This run uses the IHP SG13G2 PDK with a modified .lib file. The gates' delay, capacitance and power values were changed, so the results differ from those of the original IHP SG13G2. The other PDK files (.lef, .gds, wire RC) are unchanged.

<file path="src/rtl/ram_arb_pkg.sv">
// Shared types and default widths for the two-port RAM arbiter.
package ram_arb_pkg;

    localparam int DEF_ADDR_W = 8;
    localparam int DEF_DATA_W = 16;

    typedef enum logic [1:0] {
        IDLE   = 2'd0,
        ACCESS = 2'd1,
        DONE   = 2'd2
    } arb_state_t;

    typedef enum logic {
        REQ_CPU = 1'b0,
        REQ_DBG = 1'b1
    } req_id_t;

endpackage

</file>
<file path="src/rtl/rr_arb2.sv">
// Stateless 2-way round-robin picker; bit 0 is cpu, bit 1 is dbg.
// 'last' is 1 when dbg held the previous grant.
module rr_arb2 (
    input  logic [1:0] req,
    input  logic       last,
    output logic [1:0] gnt
);

    // A lone requester wins outright; on a tie the side not granted last wins.
    always_comb begin
        gnt = 2'b00;
        if (req == 2'b11) begin
            gnt = last ? 2'b01 : 2'b10;
        end else begin
            gnt = req;
        end
    end

endmodule

</file>
<file path="src/rtl/ram_arbiter.sv">
// Round-robin arbiter and 3-cycle sequencer sharing one RAM port between
// the cpu datapath and the debug/program-loader port.
// Optional feature: define RAM_ARB_WPROT_EN to block dbg writes below PROT_TOP.
module ram_arbiter
    import ram_arb_pkg::*;
#(
    parameter int                ADDR_W   = DEF_ADDR_W,
    parameter int                DATA_W   = DEF_DATA_W,
    parameter logic [ADDR_W-1:0] PROT_TOP = ADDR_W'(16)
) (
    input  logic              clk,
    input  logic              rst_n,
    input  logic              cpu_req,
    input  logic              cpu_we,
    input  logic [ADDR_W-1:0] cpu_addr,
    input  logic [DATA_W-1:0] cpu_wdata,
    output logic              cpu_gnt,
    output logic              cpu_done,
    output logic [DATA_W-1:0] cpu_rdata,
    input  logic              dbg_req,
    input  logic              dbg_we,
    input  logic [ADDR_W-1:0] dbg_addr,
    input  logic [DATA_W-1:0] dbg_wdata,
    output logic              dbg_gnt,
    output logic              dbg_done,
    output logic [DATA_W-1:0] dbg_rdata,
    output logic              dbg_err,
    output logic              write_enable,
    output logic              ram_read,
    output logic [ADDR_W-1:0] access_address,
    output logic [DATA_W-1:0] write_data,
    input  logic [DATA_W-1:0] data_out
);

`ifdef RAM_ARB_WPROT_EN
    localparam bit WPROT_ON = 1'b1;
`else
    localparam bit WPROT_ON = 1'b0;
`endif

    arb_state_t        state;
    arb_state_t        next_state;
    req_id_t           last_gnt;
    req_id_t           lat_id;
    logic              lat_we;
    logic [ADDR_W-1:0] lat_addr;
    logic [DATA_W-1:0] lat_wdata;
    logic [DATA_W-1:0] rdata_q;
    logic [1:0]        pick;
    logic              accept;
    logic              blocked;

    rr_arb2 u_pick (
        .req  ({dbg_req, cpu_req}),
        .last (last_gnt == REQ_DBG),
        .gnt  (pick)
    );

    // A latched dbg write into the protected low region is suppressed.
    assign blocked = WPROT_ON && (lat_id == REQ_DBG) && lat_we && (lat_addr < PROT_TOP);

    assign cpu_rdata = cpu_done ? rdata_q : '0;
    assign dbg_rdata = dbg_done ? rdata_q : '0;

    // State register; reset drops straight back to IDLE, abandoning any access.
    always_ff @(posedge clk or negedge rst_n) begin
        if (!rst_n) begin
            state <= IDLE;
        end else begin
            state <= next_state;
        end
    end

    // Next-state and all handshake/RAM outputs, decoded from the current state.
    always_comb begin
        next_state     = state;
        accept         = 1'b0;
        cpu_gnt        = 1'b0;
        dbg_gnt        = 1'b0;
        cpu_done       = 1'b0;
        dbg_done       = 1'b0;
        dbg_err        = 1'b0;
        write_enable   = 1'b0;
        ram_read       = 1'b0;
        access_address = '0;
        write_data     = '0;
        case (state)
            IDLE: begin
                cpu_gnt = pick[0];
                dbg_gnt = pick[1];
                accept  = |pick;
                if (accept) begin
                    next_state = ACCESS;
                end
            end
            ACCESS: begin
                write_enable   = lat_we & ~blocked;
                ram_read       = ~lat_we;
                access_address = lat_addr;
                write_data     = lat_wdata;
                next_state     = DONE;
            end
            DONE: begin
                cpu_done   = (lat_id == REQ_CPU);
                dbg_done   = (lat_id == REQ_DBG);
                dbg_err    = (lat_id == REQ_DBG) & blocked;
                next_state = IDLE;
            end
            default: begin
                next_state = IDLE;
            end
        endcase
    end

    // Command latches, round-robin history and read-data capture.
    always_ff @(posedge clk or negedge rst_n) begin
        if (!rst_n) begin
            last_gnt  <= REQ_DBG;
            lat_id    <= REQ_CPU;
            lat_we    <= 1'b0;
            lat_addr  <= '0;
            lat_wdata <= '0;
            rdata_q   <= '0;
        end else begin
            if (accept) begin
                lat_id    <= pick[1] ? REQ_DBG : REQ_CPU;
                last_gnt  <= pick[1] ? REQ_DBG : REQ_CPU;
                lat_we    <= pick[1] ? dbg_we : cpu_we;
                lat_addr  <= pick[1] ? dbg_addr : cpu_addr;
                lat_wdata <= pick[1] ? dbg_wdata : cpu_wdata;
            end
            if (state == ACCESS) begin
                rdata_q <= lat_we ? '0 : data_out;
            end
        end
    end

endmodule

</file>
<file path="config.mk">
export PLATFORM = ihp-sg13g2
export DESIGN_NAME = ram_arbiter
export DESIGN_NICKNAME = d
export VERILOG_FILES = /design/src/rtl/ram_arb_pkg.sv /design/src/rtl/rr_arb2.sv /design/src/rtl/ram_arbiter.sv
export SDC_FILE = /design/constraint.sdc
export NUM_CORES = 1
export LEC_CHECK = 0
export BUFFER_PORTS_ARGS = -buffer_cell sg13g2_buf_4
export CORE_ASPECT_RATIO = 1.4
export CORE_UTILIZATION = 30
export CTS_CLUSTER_DIAMETER = 100
export DETAILED_ROUTE_END_ITERATION = 16
export GPL_TIMING_DRIVEN = 0
export LIB_FILES = /design/modified/sg13g2_stdcell_typ_1p20V_25C.lib
export PLACE_DENSITY = 0.6
export SLEW_MARGIN = 30
export SYNTH_ARGS = -nofsm -noshare
export SYNTH_HDL_FRONTEND = slang
export SYNTH_SLANG_ARGS = --single-unit
</file>
<file path="constraint.sdc">
create_clock -name clk -period 1.51 [get_ports clk]
set_clock_uncertainty 0.2 [all_clocks]
set_input_delay 0 -clock clk [delete_from_list [all_inputs] [get_ports clk]]
set_output_delay 0 -clock clk [all_outputs]
set_load 0.01 [all_outputs]
</file>
<file path="ihp-sg13g2_excerpts/config.mk">
# Some lines of ihp-sg13g2/config.mk
# The design's config.mk overrides what is set with ?=.
export DONT_USE_CELLS += \
sg13g2_lgcp_1 \
sg13g2_sighold \
sg13g2_slgcp_1 \
sg13g2_dfrbp_2
export IO_PLACER_V ?= Metal2
export IO_PLACER_H ?= Metal3
export MIN_ROUTING_LAYER    ?= Metal2
export MAX_ROUTING_LAYER    ?= Metal5
</file>
<file path="ihp-sg13g2_excerpts/tech.lef">
# Some lines of ihp-sg13g2/lef/sg13g2_tech.lef
LAYER Metal2
  TYPE ROUTING ;
  DIRECTION VERTICAL ;
  PITCH 0.48 ;
  WIDTH 0.20 ;
END Metal2
LAYER Metal3
  TYPE ROUTING ;
  DIRECTION HORIZONTAL ;
  PITCH 0.42 ;
  WIDTH 0.20 ;
END Metal3
LAYER Metal4
  TYPE ROUTING ;
  DIRECTION VERTICAL ;
  PITCH 0.48 ;
  WIDTH 0.20 ;
END Metal4
LAYER Metal5
  TYPE ROUTING ;
  DIRECTION HORIZONTAL ;
  PITCH 0.42 ;
  WIDTH 0.20 ;
END Metal5
# Some lines of ihp-sg13g2/lef/sg13g2_stdcell.lef
SITE CoreSite
  CLASS CORE ;
  SIZE 0.48 BY 3.78 ;
END CoreSite
</file>
<file path="ihp-sg13g2_excerpts/setRC.tcl">
# Some lines of ihp-sg13g2/setRC.tcl
# Resistance in kohm and capacitance in pF, per um of wire. Final timing uses extracted values instead.
set_layer_rc -layer Metal2 -resistance 2.53519E-03 -capacitance 1.69121E-04
set_layer_rc -layer Metal3 -resistance 1.54329E-03 -capacitance 1.82832E-04
set_layer_rc -layer Metal4 -resistance 6.31424E-04 -capacitance 1.66454E-04
set_layer_rc -layer Metal5 -resistance 6.84051E-04 -capacitance 8.57431E-05
set_wire_rc -signal -resistance 2.07259E-03 -capacitance 1.73072E-04
set_wire_rc -clock -resistance 2.48603E-03 -capacitance 1.44812E-04
</file>
<file path="ihp-sg13g2_excerpts/modified/cells.lib">
/* modified .lib: these are not the original PDK's values */
/* Excerpt of the modified library that the flow read. Cells: for some kinds of gate, the type with
   the most total area after synthesis of run 1. Some cells of the worst setup path after layout of
   run 1 are included. Delay tables are given for some arcs of that path, cut to the rows and
   columns near its slews and loads. Where several tables fit an arc's edges, the slowest sets its
   delay; tables that set no delay on this path are left out. Further tables are examples, with
   their first few index points only. Other cells, attributes and tables are omitted. */
/* /design/modified/sg13g2_stdcell_typ_1p20V_25C.lib (modified) */
library (sg13g2_stdcell_typ_1p20V_25C) {
  delay_model : table_lookup;
  capacitive_load_unit (1,pf);
  leakage_power_unit : "1pW";
  time_unit : "1ns";
  voltage_unit : "1V";
  nom_voltage : 1.2;
  power_lut_template (POWER_7x7ds1) {
    variable_1 : input_transition_time;
    variable_2 : total_output_net_capacitance;
  }
  lu_table_template (TIMING_DELAY_7x7ds1) {
    variable_1 : input_net_transition;
    variable_2 : total_output_net_capacitance;
  }
  power_lut_template (passive_POWER_7x1ds1) {
    variable_1 : input_transition_time;
  }
  cell (sg13g2_a221oi_1) {
    area : 14.5152;
    cell_leakage_power : 181.534;
    pin (Y) {
      direction : "output";
      function : "!((A1*A2)+(B1*B2)+C1)";
    }
    pin (A1) {
      direction : "input";
      capacitance : 0.00231391;
    }
    pin (A2) {
      direction : "input";
      capacitance : 0.00234193;
    }
    pin (B1) {
      direction : "input";
      capacitance : 0.00228113;
    }
    pin (B2) {
      direction : "input";
      capacitance : 0.00235606;
    }
    pin (C1) {
      direction : "input";
      capacitance : 0.0022276;
    }
  }
  cell (sg13g2_a22oi_1) {
    area : 10.8486;
    pin (Y) {
      direction : "output";
      function : "!((A1*A2)+(B1*B2))";
      timing () {
        related_pin : "B1";
        timing_sense : negative_unate;
        timing_type : combinational;
        when : "(A1 * !A2)";
        cell_rise (TIMING_DELAY_7x7ds1) {
          index_1 ("0.0186, 0.0966, 0.174");
          index_2 ("0.001, 0.0234");
          values ( \
            "0.0456098, 0.151428", \
            "0.0700749, 0.180182", \
            "0.0867624, 0.207707" \
          );
        }
      }
    }
    pin (A1) {
      direction : "input";
      capacitance : 0.00242082;
    }
    pin (A2) {
      direction : "input";
      capacitance : 0.00241464;
    }
    pin (B1) {
      direction : "input";
      capacitance : 0.00236954;
    }
    pin (B2) {
      direction : "input";
      capacitance : 0.002352;
    }
  }
  cell (sg13g2_and2_1) {
    area : 9.072;
    cell_leakage_power : 220.176;
    pin (X) {
      direction : "output";
      function : "(A*B)";
      timing () {
        related_pin : "A";
        timing_sense : positive_unate;
        timing_type : combinational;
        cell_rise (TIMING_DELAY_7x7ds1) {
          index_1 ("0.0186, 0.0966");
          index_2 ("0.001, 0.0234");
          values ( \
            "0.0543639, 0.110767", \
            "0.0807595, 0.137961" \
          );
        }
      }
      internal_power () {
        related_pin : "B";
        rise_power (POWER_7x7ds1) {
          index_1 ("0.0186, 0.0966");
          index_2 ("0.001, 0.0234, 0.039");
          values ( \
            "0.00874091, 0.0091911, 0.00919373", \
            "0.00846514, 0.00886815, 0.0089759" \
          );
        }
      }
    }
    pin (A) {
      direction : "input";
      capacitance : 0.00205947;
    }
    pin (B) {
      direction : "input";
      capacitance : 0.00205426;
    }
  }
  cell (sg13g2_buf_1) {
    area : 7.2576;
    pin (X) {
      direction : "output";
      function : "A";
      timing () {
        related_pin : "A";
        timing_sense : positive_unate;
        timing_type : combinational;
        cell_rise (TIMING_DELAY_7x7ds1) {
          index_1 ("0.0186, 0.0966");
          index_2 ("0.039, 0.0648");
          values ( \
            "0.149358, 0.21697", \
            "0.181302, 0.248809" \
          );
        }
      }
    }
    pin (A) {
      direction : "input";
      capacitance : 0.00221812;
    }
  }
  cell (sg13g2_buf_2) {
    area : 9.072;
    pin (X) {
      direction : "output";
      function : "A";
      timing () {
        related_pin : "A";
        timing_sense : positive_unate;
        timing_type : combinational;
        cell_rise (TIMING_DELAY_7x7ds1) {
          index_1 ("0.0186, 0.0966, 0.174, 0.3294");
          index_2 ("0.001, 0.0468, 0.078");
          values ( \
            "0.0527042, 0.11863, 0.159769", \
            "0.0878979, 0.15484, 0.195934", \
            "0.110669, 0.179003, 0.22016", \
            "0.143624, 0.215934, 0.256421" \
          );
        }
      }
    }
    pin (A) {
      direction : "input";
      capacitance : 0.00256687;
    }
  }
  cell (sg13g2_buf_4) {
    area : 14.5152;
    pin (X) {
      direction : "output";
      function : "A";
      timing () {
        related_pin : "A";
        timing_sense : positive_unate;
        timing_type : combinational;
        cell_rise (TIMING_DELAY_7x7ds1) {
          index_1 ("0.0186, 0.0966, 0.174");
          index_2 ("0.001, 0.0936");
          values ( \
            "0.0666109, 0.137684", \
            "0.105808, 0.177993", \
            "0.133545, 0.208054" \
          );
        }
      }
    }
    pin (A) {
      direction : "input";
      capacitance : 0.00362811;
    }
  }
  cell (sg13g2_buf_8) {
    area : 23.5872;
    cell_leakage_power : 803.52;
    pin (X) {
      direction : "output";
      function : "A";
    }
    pin (A) {
      direction : "input";
      capacitance : 0.00839446;
    }
  }
  cell (sg13g2_dfrbpq_1) {
    area : 48.9888;
    cell_leakage_power : 530.937;
    pin (Q) {
      direction : "output";
      function : "IQ";
      timing () {
        related_pin : "CLK";
        timing_sense : non_unate;
        timing_type : rising_edge;
        cell_fall (TIMING_DELAY_7x7ds1) {
          index_1 ("0.0186, 0.0966, 0.174");
          index_2 ("0.001, 0.0234");
          values ( \
            "0.106457, 0.144291", \
            "0.132407, 0.170329", \
            "0.149852, 0.187754" \
          );
        }
      }
    }
    pin (CLK) {
      direction : "input";
      capacitance : 0.00321283;
      internal_power () {
        rise_power (passive_POWER_7x1ds1) {
          index_1 ("0.0186, 0.0966");
          values ( \
            "0.0160179, 0.0154577" \
          );
        }
      }
    }
    pin (D) {
      direction : "input";
      capacitance : 0.00164676;
    }
    pin (RESET_B) {
      direction : "input";
      capacitance : 0.00590053;
    }
    ff (IQ,IQN) {
      clear : "RESET_B'";
      clocked_on : "CLK";
      next_state : "D";
    }
  }
  cell (sg13g2_inv_1) {
    area : 5.4432;
    cell_leakage_power : 76.2339;
    pin (Y) {
      direction : "output";
      function : "!(A)";
      timing () {
        related_pin : "A";
        timing_sense : negative_unate;
        timing_type : combinational;
        cell_rise (TIMING_DELAY_7x7ds1) {
          index_1 ("0.0186, 0.0966, 0.174");
          index_2 ("0.001, 0.0234");
          values ( \
            "0.0160405, 0.0662196", \
            "0.0310701, 0.0993556", \
            "0.0385783, 0.125603" \
          );
        }
      }
    }
    pin (A) {
      direction : "input";
      capacitance : 0.00324022;
    }
  }
  cell (sg13g2_nand2_1) {
    area : 7.2576;
    cell_leakage_power : 142.18;
    pin (Y) {
      direction : "output";
      function : "!(A*B)";
      timing () {
        related_pin : "A";
        timing_sense : negative_unate;
        timing_type : combinational;
        cell_rise (TIMING_DELAY_7x7ds1) {
          index_1 ("0.0186, 0.0966, 0.174");
          index_2 ("0.001, 0.0234, 0.039");
          values ( \
            "0.0206734, 0.0790429, 0.118387", \
            "0.0397721, 0.117857, 0.158605", \
            "0.0493032, 0.14861, 0.194225" \
          );
        }
      }
    }
    pin (A) {
      direction : "input";
      capacitance : 0.00303023;
    }
    pin (B) {
      direction : "input";
      capacitance : 0.00312703;
    }
  }
  cell (sg13g2_nor2_1) {
    area : 7.2576;
    cell_leakage_power : 184.09;
    pin (Y) {
      direction : "output";
      function : "!(A+B)";
    }
    pin (A) {
      direction : "input";
      capacitance : 0.00258458;
    }
    pin (B) {
      direction : "input";
      capacitance : 0.0024812;
    }
  }
  cell (sg13g2_nor2b_1) {
    area : 9.072;
    pin (Y) {
      direction : "output";
      function : "!(A+!B_N)";
      timing () {
        related_pin : "A";
        timing_sense : negative_unate;
        timing_type : combinational;
        cell_rise (TIMING_DELAY_7x7ds1) {
          index_1 ("0.0186, 0.0966");
          index_2 ("0.001, 0.0234");
          values ( \
            "0.0236657, 0.112619", \
            "0.0390302, 0.136251" \
          );
        }
      }
    }
    pin (A) {
      direction : "input";
      capacitance : 0.00248496;
    }
    pin (B_N) {
      direction : "input";
      capacitance : 0.00192604;
    }
  }
  cell (sg13g2_o21ai_1) {
    area : 9.072;
    cell_leakage_power : 253.28;
    pin (Y) {
      direction : "output";
      function : "!((A1+A2)*B1)";
      timing () {
        related_pin : "A2";
        timing_sense : negative_unate;
        timing_type : combinational;
        cell_fall (TIMING_DELAY_7x7ds1) {
          index_1 ("0.0966, 0.174, 0.3294");
          index_2 ("0.001, 0.0234");
          values ( \
            "0.0387907, 0.104619", \
            "0.0466682, 0.122544", \
            "0.0559871, 0.15141" \
          );
        }
      }
      internal_power () {
        related_pin : "B1";
        rise_power (POWER_7x7ds1) {
          index_1 ("0.0186, 0.0966, 0.174");
          index_2 ("0.001, 0.0234, 0.039");
          values ( \
            "0.001519, 0.00197964, 0.0019728", \
            "0.00138144, 0.00176794, 0.00180289", \
            "0.00151444, 0.00163819, 0.00176049" \
          );
        }
      }
    }
    pin (A1) {
      direction : "input";
      capacitance : 0.00310183;
    }
    pin (A2) {
      direction : "input";
      capacitance : 0.00307335;
    }
    pin (B1) {
      direction : "input";
      capacitance : 0.00295286;
    }
  }
  cell (sg13g2_or2_1) {
    area : 9.072;
    cell_leakage_power : 168.896;
    pin (X) {
      direction : "output";
      function : "(A+B)";
      timing () {
        related_pin : "A";
        timing_sense : positive_unate;
        timing_type : combinational;
        cell_rise (TIMING_DELAY_7x7ds1) {
          index_1 ("0.0186, 0.0966");
          index_2 ("0.001, 0.0234, 0.039");
          values ( \
            "0.0428387, 0.0929792, 0.125988", \
            "0.0710831, 0.121621, 0.154671" \
          );
        }
      }
    }
    pin (A) {
      direction : "input";
      capacitance : 0.00202437;
    }
    pin (B) {
      direction : "input";
      capacitance : 0.00188364;
    }
  }
  cell (sg13g2_tielo) {
    area : 7.2576;
    cell_leakage_power : 107.019;
    pin (L_LO) {
      direction : "output";
      function : "0";
    }
  }
}
</file>
The following results are with the modified .lib, not the original.
---- Cells and area after synthesis of run 1, for the excerpt's cell types ----
cells by type
  library cell                   count  total area (sq um)
  dfrbpq_1                       45     2,204.5
  and2_1                         58     526.2
  o21ai_1                        41     372.0
  a221oi_1                       18     261.3
  nand2_1                        32     232.2
  a22oi_1                        18     195.3
  nor2_1                         19     137.9
  buf_8                          5      117.9
  inv_1                          20     108.9
  buf_2                          10     90.7
  buf_4                          5      72.6
  buf_1                          9      65.3
  nor2b_1                        2      18.1
  or2_1                          1      9.1
  tielo                          1      7.3
  types not in the excerpt (11)  34     361.1
  all cells                      318    4,780.3

---- Cell delays on the worst setup path of the routed design of run 1 ----
Loads are pin plus wire capacitance. Wire resistance can move a delay away from a plain table lookup.
start of the path
  path kind ............................... reg2reg
  clock arrival at the launching flip-flop .. 0.1592 ns
arcs
  library cell   arc       edge in and out  wire delay to the input (ns)  slew at the input (ns)  fanout  output load (pF)  arc delay (ns)
  dfrbpq_1       CLK -> Q  rise -> fall     0.0000                        0.0282                  4       0.0179            0.1381
  nor2b_1        A -> Y    fall -> rise     0.0002                        0.0433                  1       0.0044            0.0423
  buf_4          A -> X    rise -> rise     0.0000                        0.0385                  3       0.0176            0.0893
  buf_2          A -> X    rise -> rise     0.0001                        0.0326                  8       0.0500            0.1288
  buf_2          A -> X    rise -> rise     0.0009                        0.1020                  3       0.0132            0.1073
  buf_1          A -> X    rise -> rise     0.0000                        0.0378                  8       0.0423            0.1655
  o21ai_1        A2 -> Y   rise -> fall     0.0008                        0.1667                  1       0.0045            0.0575
  a22oi_1        B1 -> Y   fall -> rise     0.0000                        0.0377                  1       0.0052            0.0716
  dlygate4sd3_1  A -> X    rise -> rise     0.0000                        0.0670                  1       0.0047            0.3603
end of the path
  arrival time ............................ 1.3219 ns
  data required time ...................... 1.3873 ns
  slack ................................... 0.0654 ns

The following results are with the modified .lib, not the original.
==> metrics.txt, run 1 <==
Leakage 0.895 uW; endpoints failing setup 0; Final min period 1.44 ns; pin count of the biggest net entering global routing 9; post-synthesis cell area approximately 0.0048 mm^2; critical path peak fanout 8; Total Negative Setup Slacks 0 ns; Congestion Overflow GR 0; PortBufs 130; Final period util between 90% and 100%; highest clock rate 692 MHz; failing checks hold timing; worst relative slew slack between 80% and 90%; die footprint between 0.02 and 0.03 mm^2; DRC Markers 0; First-pass DRT Iterations 4; R2R depth 8; Seq cells post-synth 45; hold slack -0.000112 ns; worst min path class reg -> reg; routed length per instance around 28 um; XOR/XNOR Fraction of Synth Area 0%; Clock Sinks 45; H-tree Lvls 3; Metal3 wire length between 6 and 7 mm; Tapcell Cnt 0; Die Y-Extent between 150 and 200 um; commonest non-fill, non-tap cells in the layout 135 x buf_4, 72 x dlygate4sd3_1, 58 x and2_1; Synth Warn # 1; CTS root buf buf_8; commonest non-fill, non-tap cell in the layout buf_4; first-pass GRT wire length between 20 and 25 mm; Clock transition at path regs around 0.030 ns; Routed WL roughly 16 mm; compound-cell area share of the yosys netlist between 10% and 20%; Crit path arrival time approximately 1.3 ns; Power per Cell Area slightly above 900 mW/mm^2; syn avg cell area 15.0 um^2; area occupied by multi-input gates about 0.0021 mm^2; max_cap viols 0; DR WL Metal4 431 um; pre-CTS setup slack 0.122 ns; vias in the first global route ~3300; Setup crit start kind register; hold depth 2; gr usage total under 10%; Unique masters post-synth 26; DR iter-0 viols 237; core area 0.0156 mm^2; critical path type reg -> reg; vias per cell 5.67; Routed Antenna Nets 0; largest family of logic cells by synthesized area simple AND/OR/NAND/NOR gates; Post-Synthesis Cells approximately 320; Final Wtd Congestion ~0.53; Power, Total between 7000 and 8000 uW; later-pin clock latency in the skew report 0.16 ns; Nets approximately 640; area share of and/or/nand/nor cells after synthesis 26.0%; crit path capture type register; CTS tree done; initial antenna violation count 0; max-fanout violation count 0; Core Rows 39; RSZ-0062 raised after global routing false; WL Metal2 about 9.2 mm; maximum root-to-sink buffer count 2; status finished with violations; Setup WS post-layout 0.0654 ns; Max VDD drop around 9.3 mV; area grow syn2layout 74.6%; ANT cells 0; post-synthesis mux area share 0%; Req. time, crit path 1.39 ns; CTS Buf Count 9; share of layout cells above drive strength 1 29.9%; Initial Utilization a little under a third; Hold Vio Cnt, Final 1; Die Span X around 140 um; Post-DP HPWL between 10 and 15 mm; Synth Net Count 388; slew at the pin closest to its max-slew limit between 0.2 and 0.3 ns; vias between 3000 and 4000; sequential share of the synthesized area ~46%; io pins around 130; number of fillers in the final layout 920; Max Transition Viols Final 0; Register Area 0.00220 mm^2
[critical path: stages (launching register included)]
cell,delay [ns]
dfrbpq_1,0.14
nor2b_1,0.04
buf_4,0.09
buf_2,0.13
buf_2,0.11
buf_1,0.17
o21ai_1,0.06
a22oi_1,0.07
dlygate4sd3_1,0.36
[final timing paths]
path,start,endpoint,slack [ns]
max reg2reg,last_gnt,lat_wdata[13],0.07
max,last_gnt,lat_wdata[13],0.07
min,rdata_q[6],rdata_q[6],-0.0001
min in group asynchronous,rst_n,lat_wdata[10],0.16
max in group asynchronous,rst_n,rdata_q[2],0.36
min reg2reg,rdata_q[6],rdata_q[6],-0.0001
[Yosys cell counts, drive strengths merged]
cell / instances / area [um^2]
and3: 1 / 12.7
nand2: 33 / 243
or2: 1 / 9.07
tielo: 1 / 7.26
a22oi: 18 / 195
nor2: 21 / 160
nand2b: 3 / 38.1
nor2b: 3 / 30.8
a21o: 2 / 25.4
nand4: 14 / 152
nand3: 7 / 63.5
dfrbpq: 45 / 2200
o21ai: 41 / 372
nor3: 1 / 9.07
inv: 22 / 123
and2: 58 / 526
a221oi: 18 / 261
buf: 29 / 347
[what timing repair did]
action | in CTS | in global routing
setup buffers | 0 | 2
gates resized for setup | 0 | 3
setup endpoints to repair | 0 | 12
hold buffers | 72 | 0
endpoints found under the hold margin | 43 | 0
[final cells by class]
cell class              count  area share [%]
multi-input cells         221            25.2
plain buffers              29            4.15
inverters                  22            1.48
clock buffers               9            2.54
repair buffers            239            40.0
clock inverters             3           0.196
tie cells                   1          0.0870
flip-flops and latches     45            26.4
[per-layer routing]
| layer | track usage [%] | share of wire, % |
|---|---|---|
| Metal2 | 23.6 | 57 |
| Metal3 | 12.0 | 40 |
| Metal4 | 0.247 | 2.7 |
| Metal5 | 0 | 0 |
[state kept, by name, indices dropped and copies added (netlist names)]
signal / count
last_gnt: 1
lat_addr: 8
lat_id: 1
lat_wdata: 16
lat_we: 1
rdata_q: 16
state: 2
[power breakdown]
part	switching, uW	total [uW]	internal (uW)
combinational	1240	3100	1860
clock	335	890	554
sequential	164	3650	3480
[through the flow]
stage | cell area [um^2] | util (%) | cells | hold WS, ns
final | 8350 | 53.4 | 569 | -0.000112
after global routing | 8350 | 53.4 | 569 | 0.0148
after CTS | 8330 | 53.2 | 567 | 0.00159
after detailed placement | 6920 | 44.3 | 483 | -0.0645
after global placement | 6670 | 42.6 | 448 | -0.0671
after floorplan | 4780 | - | 318 | -0.133
[kinds of logic (layout without fill, tap and decap cells)]
logic type | after synthesis | in the layout
AO/OA/AOI/OAI | 79 | 79
flip-flops | 45 | 45
buffers and inverters | 51 | 302
other | 1 | 1
AND/OR/NAND/NOR | 142 | 142
Power figures use the tool's default switching activity.
==> inputs of run 2 (changes only) <==
--- a/config.mk
+++ b/config.mk
@@ -5,14 +5,16 @@
 export SDC_FILE = /design/constraint.sdc
 export NUM_CORES = 1
 export LEC_CHECK = 0
+export ABC_AREA = 1
 export BUFFER_PORTS_ARGS = -buffer_cell sg13g2_buf_4
 export CORE_ASPECT_RATIO = 1.4
 export CORE_UTILIZATION = 30
+export CTS_BUF_LIST = sg13g2_buf_4 sg13g2_buf_8
 export CTS_CLUSTER_DIAMETER = 100
 export DETAILED_ROUTE_END_ITERATION = 16
 export GPL_TIMING_DRIVEN = 0
 export LIB_FILES = /design/modified/sg13g2_stdcell_typ_1p20V_25C.lib
-export PLACE_DENSITY = 0.6
+export PLACE_DENSITY = 0.61
 export SLEW_MARGIN = 30
 export SYNTH_ARGS = -nofsm -noshare
 export SYNTH_HDL_FRONTEND = slang
The following results are with the modified .lib, not the original.
==> run 2 against run 1 <==
The flow still finishes with violations (hold timing). Synthesized cell count up 8.2%. Worst setup slack better by 0.044 ns. Global-route usage down 0.81 points. Synthesized area down 4.5%. First-iteration DRC count down 46%. Routed wire length down 12%. Cell count up 2.8%. Die area down 3.5%. Worst hold slack worse by 0.0010 ns. Critical path type unchanged.
==> metrics.txt, run 2 <==
status finished with violations; failing checks hold timing; DRC Markers 0 (unchanged); largest registers lat_wdata (16), rdata_q (16), lat_addr (8); pin count of the biggest net entering global routing 9 (unchanged); Total Negative Setup Slacks 0 ns (unchanged); critical path peak fanout 8 (unchanged); Setup WS post-layout 0.109 ns (+0.0441 ns); Post-DP HPWL 11.0 mm (-12%); core area 0.0149 mm^2 (-4.8%); Req. time, crit path 1.40 ns (about the same); slew at the pin closest to its max-slew limit 0.253 ns (-0.00789 ns); Final min period 1.40 ns (-0.0441 ns); Clock transition at path regs 0.03 ns (about the same); commonest non-fill, non-tap cells in the layout 133 x buf_4, 79 x nor2_1, 71 x dlygate4sd3_1; die footprint 0.0252 mm^2 (-3.5%); Die Y-Extent 181 um (-1.9%); Most common cell on crit path buf_2; Max VDD drop 10.4 mV (+13%); Tapcell Cnt 0 (unchanged); reg-to-reg slack, setup 0.11 ns (+0.04 ns); number of fillers in the final layout 848 (-7.8%); endpoints failing setup 0 (unchanged); Leakage 0.855 uW (-4.5%); CTS tree done; Initial Utilization 30.7% (+0.081 points); hold slack -0.00112 ns (-0.00101 ns); max_cap viols 0 (unchanged); Nets 654 (+2.5%); worst relative slew slack 89.9% (+0.31 points); share of layout cells above drive strength 1 27.0% (-2.9 points); CTS Buf Count 9 (unchanged); post-synth top area cell dfrbpq_1; final std cells w/o fill 585 (+2.8%); Routed Antenna Nets 0 (unchanged); first-pass GRT wire length 21.7 mm (-11%); First-pass DRT Iterations 4 (unchanged); most frequent cell after synthesis nor2_1; Post-CTS Setup Repair Bufs 0 (unchanged); Clock Sinks 45 (unchanged); crit-path leading delay family buffers and inverters; syn avg cell area 13.3 um^2 (-12%); Area contributors post-synth dfrbpq_1 48%, nor2_1 13%, nor2b_1 10%, nor3_1 8.5%, inv_1 5.7%; Final Wtd Congestion 0.514 (-2.3%); Synth Net Count 414 (+6.7%); Final period util 92.8% (-2.9 points); crit path capture type register; routed length per instance 24.4 um (-14%); Synth Flop Type dfrbpq_1; maximum root-to-sink buffer count 2 (unchanged); DR iter-0 viols 129 (-46%); io pins 133 (unchanged); commonest non-fill, non-tap cell in the layout buf_4; Die Span X 139 um (-1.7%); worst min path class reg -> reg; critical path type reg -> reg; RSZ-0062 raised after global routing false; critical path cell sequence nor2_1, o21ai_1, buf_2, buf_2, buf_1, buf_2, nor3_1, dlygate4sd3_1, nor2_1; Hold Vio Cnt, Final 3 (+2); H-tree Lvls 3 (unchanged); Seq cells post-synth 45 (unchanged); Setup crit start kind register; share of the synthesized area in the top cell type 48.3% (+2.2 points); Power per Cell Area 875 mW/mm^2 (-4.4%); ANT cells 0 (unchanged); area grow syn2layout 76.4%; Routed WL 14.3 mm (-12%); gr usage total 7.83% (-0.81 points); sequential share of the synthesized area 48.3% (+2.2 points); initial antenna violation count 0 (unchanged); Core Rows 38 (-2.6%); Crit path arrival time 1.29 ns (-0.03 ns); CTS root buf buf_8; later-pin clock latency in the skew report 0.16 ns (about the same); Placed Area 0.00666 mm^2 (-3.7%); max-fanout violation count 0 (unchanged); Final Cell Area 0.00805 mm^2 (-3.5%); slowest stage delay, CP 0.36 ns (about the same); Congestion Overflow GR 0 (unchanged); vias per cell 5.02 (-11%); Post-Synthesis Cells 344 (+8.2%); Max Transition Viols Final 0 (unchanged); Synth Warn # 1 (unchanged); worst path bufs/invs 5 (unchanged); PortBufs 131 (+0.77%); highest clock rate 714 MHz (+3.1%); synth cell count leaders 79 x nor2_1, 51 x nor2b_1, 48 x inv_1; pre-CTS setup slack 0.307 ns (+0.184 ns); CP max stage cell dlygate4sd3_1; vias 2934 (-9.0%); post-synthesis cell area 0.00457 mm^2 (-4.5%); vias in the first global route 3139 (-4.6%); # placed instances 502 (+3.9%); Unique masters post-synth 15 (-42%)
run 2: cell types whose count changed in the layout (fill, tap and decap cells not counted), sizes merged, moves of 2 or more:
cell    before  now
nor2        21   81
and2        58    0
nor2b        3   51
nor3         1   43
inv         25   52
a221oi      18    0
a22oi       18    0
buf        205  188
o21ai       41   26
nand4       14    0
nand2       33   25
nand3        7    0
a21o         2    0
run 2: layer usage:
metal   wire length, um  track usage, %  up-vias
Metal1                -               -     1564
Metal2             7800            20.4     1321
Metal3             6200            11.8       49
Metal4              269          0.0912        0
Metal5                0               0        -
run 2: report_power, final:
part | internal (uW) | switching, uW
Clock | 554 | 337
Sequential | 3480 | 128
Combinational | 1440 | 1110
run 2: kinds of logic (layout without fill, tap and decap cells):
logic type             count (synthesis)  count (layout)  synth area share, %
AOI/OAI and AO/OA                     26              26                 5.17
buffers and inverters                 70             311                 10.3
DFF                                   45              45                 48.3
other                                  1               1                0.159
and+or+nand+nor                      202             202                 36.1
run 2: per-stage QoR:
step | utilization, % | total power, uW | hold WS, ns
after floorplan | - | 4650 | -0.133
after global placement | 43.4 | 5630 | -0.0692
after detailed placement | 44.7 | 5800 | -0.0653
after CTS | 54.1 | 7050 | 0.000202
after global routing | 54.1 | 7380 | 0.00781
final | 54.1 | 7050 | -0.00112
run 2: repair_timing:
item	4_1_cts	5_1_grt
hold buffers	71	0
endpoints found under the hold margin	44	0
gates resized for setup	0	2
setup endpoints to repair	0	6
run 2: tightest hold or removal path, stage by stage (launching register included):
cell,delay [ns]
dfrbpq_1,0.12
nand2_1,0.03
o21ai_1,0.02
run 2: worst paths after layout:
| check | start | to | cells past startpoint |
|---|---|---|---|
| min | lat_addr[5] | lat_addr[5] | 2 |
| max reg2reg | state[0] | lat_wdata[12] | 9 |
| max | state[0] | lat_wdata[12] | 9 |
| min reg2reg | lat_addr[5] | lat_addr[5] | 2 |
| min in group asynchronous | rst_n | lat_wdata[8] | 3 |
| max in group asynchronous | rst_n | lat_wdata[13] | 5 |
run 2: layout make-up:
| class | instances | area [um^2] | share of cell area [%] |
|---|---|---|---|
| repair buffers | 229 | 3260 | 40.5 |
| clock buffers | 9 | 212 | 2.64 |
| multi-input cells | 228 | 1880 | 23.4 |
| tie cells | 1 | 7.26 | 0.0901 |
| inverters | 49 | 269 | 3.33 |
| flip-flops and latches | 45 | 2200 | 27.4 |
| plain buffers | 21 | 201 | 2.50 |
| clock inverters | 3 | 16.3 | 0.203 |
